File: config.mk
export PLATFORM = asap7
export DESIGN_NAME = ov7670_stream_gen
export DESIGN_NICKNAME = d
export VERILOG_FILES = /design/src/rtl/ov7670_stream_gen.sv
export SDC_FILE = /design/constraint.sdc
export NUM_CORES = 1
export LEC_CHECK = 0
export ABC_AREA = 1
export BUFFER_PORTS_ARGS = -buffer_cell BUFx4_ASAP7_75t_R
export CAP_MARGIN = 25
export CORE_MARGIN = 1
export CORE_UTILIZATION = 35
export CORNER = TC
export DETAILED_ROUTE_END_ITERATION = 8
export MAX_ROUTING_LAYER = M5
export PLACE_DENSITY = 0.61
export SLEW_MARGIN = 10
export SYNTH_ARGS = -nofsm -noshare
export SYNTH_HDL_FRONTEND = slang
export SYNTH_SLANG_ARGS = --single-unit
File: constraint.sdc
# times in ps, capacitances in fF
create_clock -name clk -period 500 [get_ports clk]
set_input_delay 125 -clock clk [delete_from_list [all_inputs] [get_ports clk]]
set_output_delay 125 -clock clk [all_outputs]
set_load 1 [all_outputs]
File: src/rtl/ov7670_stream_gen.sv
// OV7670 camera emulator: drives pclk/href/vsync/data with QVGA-style RGB565 timing and test patterns.
// Latency: outputs are registered; each byte slot's values appear on the pclk falling edge that opens the slot.
// Backpressure: none; the stream is free-running while run=1 and finishes the current frame when run drops.
// Optional build macro OV7670_STREAM_SCROLL_EN: patterns 0-2 scroll horizontally 2 px per completed frame.
module ov7670_stream_gen #(
    parameter int DIV      = 2,
    parameter int H_ACTIVE = 320,
    parameter int H_BLANK  = 144,
    parameter int V_SYNC   = 3,
    parameter int V_BP     = 17,
    parameter int V_ACTIVE = 240,
    parameter int V_FP     = 10
) (
    input  logic       clk,
    input  logic       reset,
    input  logic       run,
    input  logic [1:0] pattern_sel,
    output logic       ov_pclk,
    output logic       ov_href,
    output logic       ov_vsync,
    output logic [7:0] ov_data,
    output logic [7:0] frame_cnt,
    output logic       busy
);

    localparam int LINE_BYTES = 2 * H_ACTIVE + H_BLANK;
    localparam int BCW        = $clog2(LINE_BYTES);
    localparam int DW         = $clog2(DIV);
    localparam int LCW        = 10;

    localparam logic [DW-1:0]  DIV_LAST  = DW'(DIV - 1);
    localparam logic [DW-1:0]  DIV_HALF  = DW'(DIV / 2);
    localparam logic [BCW-1:0] BYTE_LAST = BCW'(LINE_BYTES - 1);
    localparam logic [BCW-1:0] HREF_END  = BCW'(2 * H_ACTIVE);
    localparam logic [LCW-1:0] VS_LAST   = LCW'(V_SYNC - 1);
    localparam logic [LCW-1:0] VBP_LAST  = LCW'(V_BP - 1);
    localparam logic [LCW-1:0] VA_LAST   = LCW'(V_ACTIVE - 1);
    localparam logic [LCW-1:0] VFP_LAST  = LCW'(V_FP - 1);
    localparam logic [8:0]     BAR_LAST  = 9'(H_ACTIVE / 8 - 1);

    localparam logic [2:0] S_IDLE   = 3'd0;
    localparam logic [2:0] S_VSYNC  = 3'd1;
    localparam logic [2:0] S_VBP    = 3'd2;
    localparam logic [2:0] S_ACTIVE = 3'd3;
    localparam logic [2:0] S_VFP    = 3'd4;

    logic [2:0]     state_q, state_d;
    logic [DW-1:0]  div_cnt_q, div_cnt_d;
    logic [BCW-1:0] byte_cnt_q, byte_cnt_d;
    logic [LCW-1:0] line_cnt_q, line_cnt_d;
    logic [1:0]     pat_q, pat_d;
    logic [7:0]     frame_cnt_q, frame_cnt_d;
    logic [2:0]     bar_idx_q, bar_idx_d;
    logic [8:0]     bar_px_q, bar_px_d;
    logic           pclk_q, pclk_d;
    logic           href_q, href_d;
    logic           vsync_q, vsync_d;
    logic [7:0]     data_q, data_d;
    logic           busy_q, busy_d;

    logic           slot_end;
    logic           in_href;
    logic [LCW-1:0] line_last;
    logic [8:0]     x_raw;
    logic [8:0]     x;
    logic [15:0]    bar_pix;
    logic [15:0]    pix;
    logic [7:0]     pix_byte;
    logic [2:0]     bar_start;
    logic [8:0]     px_start;

`ifdef OV7670_STREAM_SCROLL_EN
    localparam logic [8:0] H_LAST9 = 9'(H_ACTIVE - 1);
    localparam logic [9:0] H_ACT10 = 10'(H_ACTIVE);

    logic [8:0] scroll_x_q, scroll_x_d;
    logic [2:0] scroll_bar_q, scroll_bar_d;
    logic [8:0] scroll_px_q, scroll_px_d;
    logic [8:0] sx1, sx2, spx1, spx2;
    logic [2:0] sbar1, sbar2;
    logic [9:0] x_sum;

    // Scroll origin for the next frame: two pixels further on, kept both as x and as bar/offset.
    always_comb begin
        sx1   = (scroll_x_q == H_LAST9) ? 9'd0 : scroll_x_q + 9'd1;
        sx2   = (sx1 == H_LAST9) ? 9'd0 : sx1 + 9'd1;
        spx1  = (scroll_px_q == BAR_LAST) ? 9'd0 : scroll_px_q + 9'd1;
        sbar1 = (scroll_px_q == BAR_LAST) ? scroll_bar_q + 3'd1 : scroll_bar_q;
        spx2  = (spx1 == BAR_LAST) ? 9'd0 : spx1 + 9'd1;
        sbar2 = (spx1 == BAR_LAST) ? sbar1 + 3'd1 : sbar1;
    end

    assign bar_start = scroll_bar_q;
    assign px_start  = scroll_px_q;
`else
    assign bar_start = 3'd0;
    assign px_start  = 9'd0;
`endif

    assign slot_end = (state_q != S_IDLE) && (div_cnt_q == DIV_LAST);
    assign in_href  = (state_q == S_ACTIVE) && (byte_cnt_q < HREF_END);

    // Pixel value and byte for the slot currently addressed by the counters.
    always_comb begin
        x_raw = 9'(byte_cnt_q >> 1);
`ifdef OV7670_STREAM_SCROLL_EN
        x_sum = {1'b0, x_raw} + {1'b0, scroll_x_q};
        x     = (x_sum >= H_ACT10) ? 9'(x_sum - H_ACT10) : x_sum[8:0];
`else
        x     = x_raw;
`endif
        case (bar_idx_q)
            3'd0:    bar_pix = 16'hFFFF;
            3'd1:    bar_pix = 16'hFFE0;
            3'd2:    bar_pix = 16'h07FF;
            3'd3:    bar_pix = 16'h07E0;
            3'd4:    bar_pix = 16'hF81F;
            3'd5:    bar_pix = 16'hF800;
            3'd6:    bar_pix = 16'h001F;
            default: bar_pix = 16'h0000;
        endcase
        case (pat_q)
            2'd0:    pix = bar_pix;
            2'd1:    pix = {x[8:4], line_cnt_q[7:2], x[4:0]};
            2'd2:    pix = (x[4] ^ line_cnt_q[4]) ? 16'hFFFF : 16'h0000;
            default: pix = {frame_cnt_q, frame_cnt_q};
        endcase
        pix_byte = byte_cnt_q[0] ? pix[7:0] : pix[15:8];
    end

    // Line count limit of the current frame phase.
    always_comb begin
        case (state_q)
            S_VSYNC:  line_last = VS_LAST;
            S_VBP:    line_last = VBP_LAST;
            S_ACTIVE: line_last = VA_LAST;
            S_VFP:    line_last = VFP_LAST;
            default:  line_last = '0;
        endcase
    end

    // Frame FSM, slot/line counters and next values of the registered bus outputs.
    always_comb begin
        state_d     = state_q;
        div_cnt_d   = div_cnt_q;
        byte_cnt_d  = byte_cnt_q;
        line_cnt_d  = line_cnt_q;
        pat_d       = pat_q;
        frame_cnt_d = frame_cnt_q;
        bar_idx_d   = bar_idx_q;
        bar_px_d    = bar_px_q;
        href_d      = href_q;
        vsync_d     = vsync_q;
        data_d      = data_q;
`ifdef OV7670_STREAM_SCROLL_EN
        scroll_x_d   = scroll_x_q;
        scroll_bar_d = scroll_bar_q;
        scroll_px_d  = scroll_px_q;
`endif
        if (state_q == S_IDLE) begin
            div_cnt_d = '0;
            href_d    = 1'b0;
            vsync_d   = 1'b0;
            data_d    = 8'h00;
            if (run) begin
                state_d    = S_VSYNC;
                byte_cnt_d = '0;
                line_cnt_d = '0;
                pat_d      = pattern_sel;
            end
        end else begin
            div_cnt_d = slot_end ? '0 : div_cnt_q + DW'(1);
            if (slot_end) begin
                vsync_d = (state_q == S_VSYNC);
                href_d  = in_href;
                data_d  = in_href ? pix_byte : 8'h00;
                // Bar counter steps once per pixel, after its low byte.
                if (in_href && byte_cnt_q[0]) begin
                    if (bar_px_q == BAR_LAST) begin
                        bar_px_d  = 9'd0;
                        bar_idx_d = bar_idx_q + 3'd1;
                    end else begin
                        bar_px_d  = bar_px_q + 9'd1;
                    end
                end
                if (byte_cnt_q == BYTE_LAST) begin
                    byte_cnt_d = '0;
                    bar_idx_d  = bar_start;
                    bar_px_d   = px_start;
                    if (line_cnt_q == line_last) begin
                        line_cnt_d = '0;
                        case (state_q)
                            S_VSYNC:  state_d = S_VBP;
                            S_VBP:    state_d = S_ACTIVE;
                            S_ACTIVE: state_d = S_VFP;
                            default: begin
                                frame_cnt_d = frame_cnt_q + 8'd1;
`ifdef OV7670_STREAM_SCROLL_EN
                                // frame_cnt wrapping to 0 also brings the scroll origin back to 0.
                                if (frame_cnt_q == 8'hFF) begin
                                    scroll_x_d   = 9'd0;
                                    scroll_bar_d = 3'd0;
                                    scroll_px_d  = 9'd0;
                                end else begin
                                    scroll_x_d   = sx2;
                                    scroll_bar_d = sbar2;
                                    scroll_px_d  = spx2;
                                end
`endif
                                if (run) begin
                                    state_d = S_VSYNC;
                                    pat_d   = pattern_sel;
                                end else begin
                                    state_d = S_IDLE;
                                end
                            end
                        endcase
                    end else begin
                        line_cnt_d = line_cnt_q + LCW'(1);
                    end
                end else begin
                    byte_cnt_d = byte_cnt_q + BCW'(1);
                end
            end
        end
        pclk_d = (div_cnt_d >= DIV_HALF);
        busy_d = (state_d != S_IDLE);
    end

    // State registers; reset returns everything to IDLE with a silent bus.
    always_ff @(posedge clk or posedge reset) begin
        if (reset) begin
            state_q     <= S_IDLE;
            div_cnt_q   <= '0;
            byte_cnt_q  <= '0;
            line_cnt_q  <= '0;
            pat_q       <= 2'd0;
            frame_cnt_q <= 8'd0;
            bar_idx_q   <= 3'd0;
            bar_px_q    <= 9'd0;
            pclk_q      <= 1'b0;
            href_q      <= 1'b0;
            vsync_q     <= 1'b0;
            data_q      <= 8'h00;
            busy_q      <= 1'b0;
`ifdef OV7670_STREAM_SCROLL_EN
            scroll_x_q   <= 9'd0;
            scroll_bar_q <= 3'd0;
            scroll_px_q  <= 9'd0;
`endif
        end else begin
            state_q     <= state_d;
            div_cnt_q   <= div_cnt_d;
            byte_cnt_q  <= byte_cnt_d;
            line_cnt_q  <= line_cnt_d;
            pat_q       <= pat_d;
            frame_cnt_q <= frame_cnt_d;
            bar_idx_q   <= bar_idx_d;
            bar_px_q    <= bar_px_d;
            pclk_q      <= pclk_d;
            href_q      <= href_d;
            vsync_q     <= vsync_d;
            data_q      <= data_d;
            busy_q      <= busy_d;
`ifdef OV7670_STREAM_SCROLL_EN
            scroll_x_q   <= scroll_x_d;
            scroll_bar_q <= scroll_bar_d;
            scroll_px_q  <= scroll_px_d;
`endif
        end
    end

    assign ov_pclk   = pclk_q;
    assign ov_href   = href_q;
    assign ov_vsync  = vsync_q;
    assign ov_data   = data_q;
    assign frame_cnt = frame_cnt_q;
    assign busy      = busy_q;

endmodule

* Word-level counts from Yosys, hierarchy flattened
Cells that the tools add are included.
** Storage, ports and cells
- Logic and storage cells :: 102
- Input bits :: 5
- Register bits :: 58
** Cells by class
- $lt $le $gt $ge :: 2
- Bitwise logic cells :: 3
- Reduce and logical (&&, ||, !) cells :: 20
- Muxes and demuxes :: 41
- Add/subtract/negate cells :: 6
- Equal/unequal tests :: 17
** Operator list (number)
- $pmux 16 s7 :: 1
- $mux 10 :: 8
- $pmux 16 s3 :: 1
- $mux 8 :: 4
- $pmux 8 s4 :: 1
- $mux 9 :: 3
- $mux 3 :: 8
- $add 10x1->10 const B :: 2
- $mux 16 :: 1
- $eq 3x2->1 const B :: 4
- $eq 3x3->1 const B :: 4
- $mux 2 :: 6
- $eq 10x10->1 :: 1
- $eq 10x10->1 const B :: 1
- $lt 10x10->1 const B :: 1
- $reduce_bool 2->1 :: 5
- $add 9x1->9 const B :: 1
- $eq 9x6->1 const B :: 1
- $pmux 3 s3 :: 1
- $add 8x1->8 const B :: 1
- $reduce_and 4->1 :: 2
- $mux 1 :: 7
- $eq 3x1->1 const B :: 2
- $logic_not 3->1 :: 2
- other kinds (16) :: 21

* Logic depth before layout (Yosys ltp)
- Depth in word-level cells :: 8
- Gate-level depth with buffers :: 11
- Depth with buffers taken out :: 10

* Worst setup path after synthesis
Ideal clock, no wire load.
- Kind :: register to register
- Start point :: register state_q[2]
- End point :: register frame_cnt_q[2], in the netlist frame_cnt[2]
- Path slack :: 169.6 ps
- Data arrival time :: 306.8 ps
- Stages on the path, launching flop included :: 10
- Required time :: 476.5 ps
- Cells stage by stage :: DFFASRHQNx1 -> INVx3 -> NOR3x1 -> XOR2x2 -> NOR2x1 -> NAND3x2 -> NOR2x1 -> NAND2x2 -> NOR2x1 -> AOI21x1
** On the way
- Longest elaborated chain between the ends :: 4
- Elaborated cells on any way between the ends :: 13
** Ends and longest elaborated chain
- start: declaration :: RTL line 47 : logic [2:0] state_q, state_d;
- start signal: assignment :: RTL line 252 : state_q <= state_d;
- $eq 3x3->1, or another cell as far along :: RTL line 133 : case (state_q)
- $pmux 8 s4 / $reduce_or 3->1 (equally long branches)
- $eq 10x10->1 / $not 1->1 (equally long branches)
- $reduce_and 5->1 (no line) *
- end signal: assignment :: RTL line 257 : frame_cnt_q <= frame_cnt_d;
- end: declaration :: RTL line 52 : logic [7:0] frame_cnt_q, frame_cnt_d;
Mark *: on every way between the ends. The rest lies on a longest branch, timed or not.
A chain may end at the register's enable or synchronous reset.

* Worst setup path after layout
- Start point :: register state_q[0]
- End point :: register bar_idx_q[0]
** On the way
- Longest elaborated chain between the ends :: 5
- Elaborated cells on any way between the ends :: 9
** Ends and longest elaborated chain
- $eq 3x2->1 :: RTL line 101 : assign in_href = (state_q == S_ACTIVE) && (byte_cnt_q < HREF_END);
- $logic_and 1x1->1 :: RTL line 101
- $logic_and 1x1->1 :: RTL line 178 : if (in_href && byte_cnt_q[0]) begin
- $reduce_bool 2->1 (no line)
- $reduce_and 4->1 (no line) *
- end signal: assignment :: RTL line 258 : bar_idx_q <= bar_idx_d;
- end: declaration :: RTL line 53 : logic [2:0] bar_idx_q, bar_idx_d;
Marks and branches as above.

==> impl_metrics.yaml <==
outcome:
  status: "finished, final reports clean"
die:
  die-height_um: 15.0
  die_w_um: 15.0
  coreArea_sq_um: 164
  rows: 47
  dieArea_sq_um: 225
  io_pins: 25
  start_util: 0.360
worst_setup_path:
  crit_path_start_kind: "flip-flop"
  slowest_delay_ps: 109
  worst-setup-path-type: "flip-flop to flip-flop"
  worstPathArrival_ps: 450
  worstPathCellList: "AND3x1, NOR2x2, AND3x1, NOR2x2, NOR2x2, NAND2x1, AND2x2"
  path_max_fanout: 10
  crit_required_ps: 545
  cpMostUsedCell: "NOR2x2"
  worstSetupEndpointType: "flip-flop"
  cp_slowest_cell: "DFFASRHQNx1"
routing:
  wl_m3_um: 562
  wl_mm: 1.17
  dr_wl_m4_um: 74
  drcViolationCount: 0
  drtIter0Drc: 103
  drt-m2-wl_um: 505
  vias_per_cell: 6.40
  ant_nets: 0
  num_vias: 4062
  wire_per_inst_um: 1.83
  drtPass1Iterations: 3
global_routing:
  grt_pass1_wl_mm: 1.90
  grt_pass1_vias: 3756
  grtUsageTotal: 0.0866
  grt-ovfl-total: 0
  grt_start_max_net_pins: 44
clock_network:
  cts-htree-levels: 3
  clkSinkCount: 57
  cts_buffers: 9
  cts_setup_buffers: 0
  cts_hold_buf: 0
  cts_tree: "done"
  cts_resized: 0
  clkTransAtPathRegs_ps: 20
  clock_latency_ps: 62
  cts.path.max_buffers: 2
  cts-root-buf: "BUFx4"
place:
  routabilityCongestion: 0.610
  place.port_buffers: 24
  pre_cts_ws_ps: 101
  place_area_sq_um: 66.1
  dp_hpwl_um: 939
  numPlacedInstances: 620
yosys:
  synth_cell_type_count: 39
  synth-compound-area-share: 0.201
  synthSimpleGateAreaFrac: 0.309
  synth.cell_area_sq_um: 59.3
  synth_cells: 453
  ys_seq_elements: 57
  ys_dominant_reg_cell: "DFFASRHQNx1"
  yosys.area_share.xor_xnor: 0.0465
  synth_area_leaders: "DFFASRHQNx1 36%, NAND2x1 6.9%, NOR2x1 6.6%"
  yosysTopAreaCellShare: 0.365
  avgSynthCellArea_sq_um: 0.131
  synth-adder-area-share: 0
  seq_area_frac_synth: 0.365
  yosysWarnings: 1
  synth_comb_area_leader: "simple AND/OR/NAND/NOR gates"
  synth_area_leader_cell: "DFFASRHQNx1"
  async_flop_share: 1.00
job:
  maxCapViolCount: 0
cells_and_area:
  nets: 542
  antenna_cells: 0
  final_area_sq_um: 68.0
  multi_input_area_sq_um: 32.9
  area_growth_pct: 14.8
  drive_above_1_share: 0.190
  regArea_sq_um: 21.6
  nFillCells: 840
  final-instance-count-excl-fill: 635
power:
  p_per_area_nw_per_um2: 6970
  power.leakage_nw: 50.6
  p_clk_frac: 0.245
  combPwrFrac: 0.460
  ir_drop_v: 0.00207
  p_int_mw: 0.268
  switching_share: 0.434
  seqPwrFrac: 0.296
  p_switching_mw: 0.206
timing:
  fmax_ghz: 2.47
  slew_violations: 0
  layout_setup_ws_ps: 95.0
  final-hold-violation-count: 0
  setup-tns-final_ps: 0
  worst_pin_slew_ps: 210
  setup_violations: 0
  finalCritPeriodShare: 0.810
  finalClockSkew_ps: 3.54
  max-slew-margin-rel: 0.343
  period_needed_ps: 405
  rsz0062_at_grt: "no"
worst_hold_path:
  hold_path_class: "flip-flop to flip-flop"
## routing by layer
metal  vias to the layer above  share of wire  global-route usage
M1                        1570              -                   -
M2                        2303           0.43               0.160
M3                         171           0.48               0.127
M4                          18          0.064              0.0231
M5                           0          0.018              0.0156
M6                           0              0                   -
M7                           -              0                   -
## worst max-delay path: cells and delay by family, from the launching register on
kind | cells | cell delay, ps
AND/OR/NAND/NOR | 7 | 273
flip-flops | 1 | 109
## Yosys cell counts (4+ instances only)
cell type and number:
AND2x2 19, AND3x1 22, AO21x1 32, AOI21x1 24, AOI22x1 4, BUFx2 4, DFFASRHQNx1 57, INVx1 74
NAND2x1 47, NAND2x2 5, NAND3x1 11, NOR2x1 45, NOR2x2 5, NOR3x1 7, OA21x2 5, OAI21x1 30
OAI22x1 4, OR3x1 9, XOR2x2 15
## cells by family (layout without fill, tap and decap cells)
logic type	count (synthesis)	after routing
other	1	57
DFF	57	57
buffers and inverters	90	122
AOI/OAI and AO/OA	107	107
and+or+nand+nor	181	181
xor gates and xnor gates	17	17
## sequential cells by signal (all words and copies together) (netlist names)
name and flops:
bar_idx_q 3, bar_px_q 9, busy 1, byte_cnt_q 10, div_cnt_q 1, frame_cnt 8, line_cnt_q 10, ov_data 8
ov_href 1, ov_vsync 1, pat_q 2, state_q 3
## layout make-up
cell class	count	area share
timing repair buffer	26	0.0386
sequential	57	0.318
tap	94	0.0403
clock buffer	14	0.0268
clock inverter	1	0.00107
inverter	81	0.0553
multi-input combinational	305	0.484
tie	57	0.0366
## stage by stage
stage | hold slack, ps | util | total power [mW]
global route | 59.7 | 0.414 | 0.495
CTS | 58.1 | 0.414 | 0.477
finish | 57.8 | 0.414 | 0.474
floorplan | 55.9 | - | 0.335
global placement | 58.1 | 0.402 | 0.359
detailed placement | 58.3 | 0.402 | 0.360
## power by group through the flow
stage / registers (mW) / logic, mW / clock network, mW
floorplan: 0.133 / 0.202 / 0
global placement: 0.143 / 0.216 / 0
global route: 0.142 / 0.230 / 0.123
detailed placement: 0.143 / 0.217 / 0
CTS: 0.140 / 0.218 / 0.118
finish: 0.140 / 0.218 / 0.116
## cells in the final DEF (no fill, tap or decap), types with 3 or more instances in the layout
| master | n |
|---|---|
| INVx1 | 73 |
| DFFASRHQNx1 | 57 |
| TIEHIx1 | 57 |
| NAND2x1 | 47 |
| NOR2x1 | 45 |
| BUFx4 | 33 |
| AO21x1 | 32 |
| OAI21x1 | 30 |
| AOI21x1 | 24 |
| AND3x1 | 22 |
| AND2x2 | 19 |
| XOR2x2 | 15 |
| NAND3x1 | 11 |
| OR3x1 | 9 |
| NOR3x1 | 7 |
| OA21x2 | 5 |
| NOR2x2 | 5 |
| NAND2x2 | 5 |
| INVx2 | 4 |
| OAI22x1 | 4 |
| AOI22x1 | 4 |
| BUFx8 | 4 |
| OR4x1 | 3 |
| AND4x1 | 3 |
| INVx3 | 3 |
## final timing paths
kind / from / to / slack [ps] / cells past startpoint
worst max-delay path: state_q[0] / bar_idx_q[0] / 95 / 7
worst min-delay path: ov_data[0] / ov_data[0] / 58 / 1
worst max register to register: state_q[0] / bar_idx_q[0] / 95 / 7
worst min register to register: ov_data[0] / ov_data[0] / 58 / 1
max in group asynchronous: reset / bar_px_q[0] / 294 / 3
min in group asynchronous: reset / ov_data[1] / 110 / 2
Power figures use the tool's default switching activity.
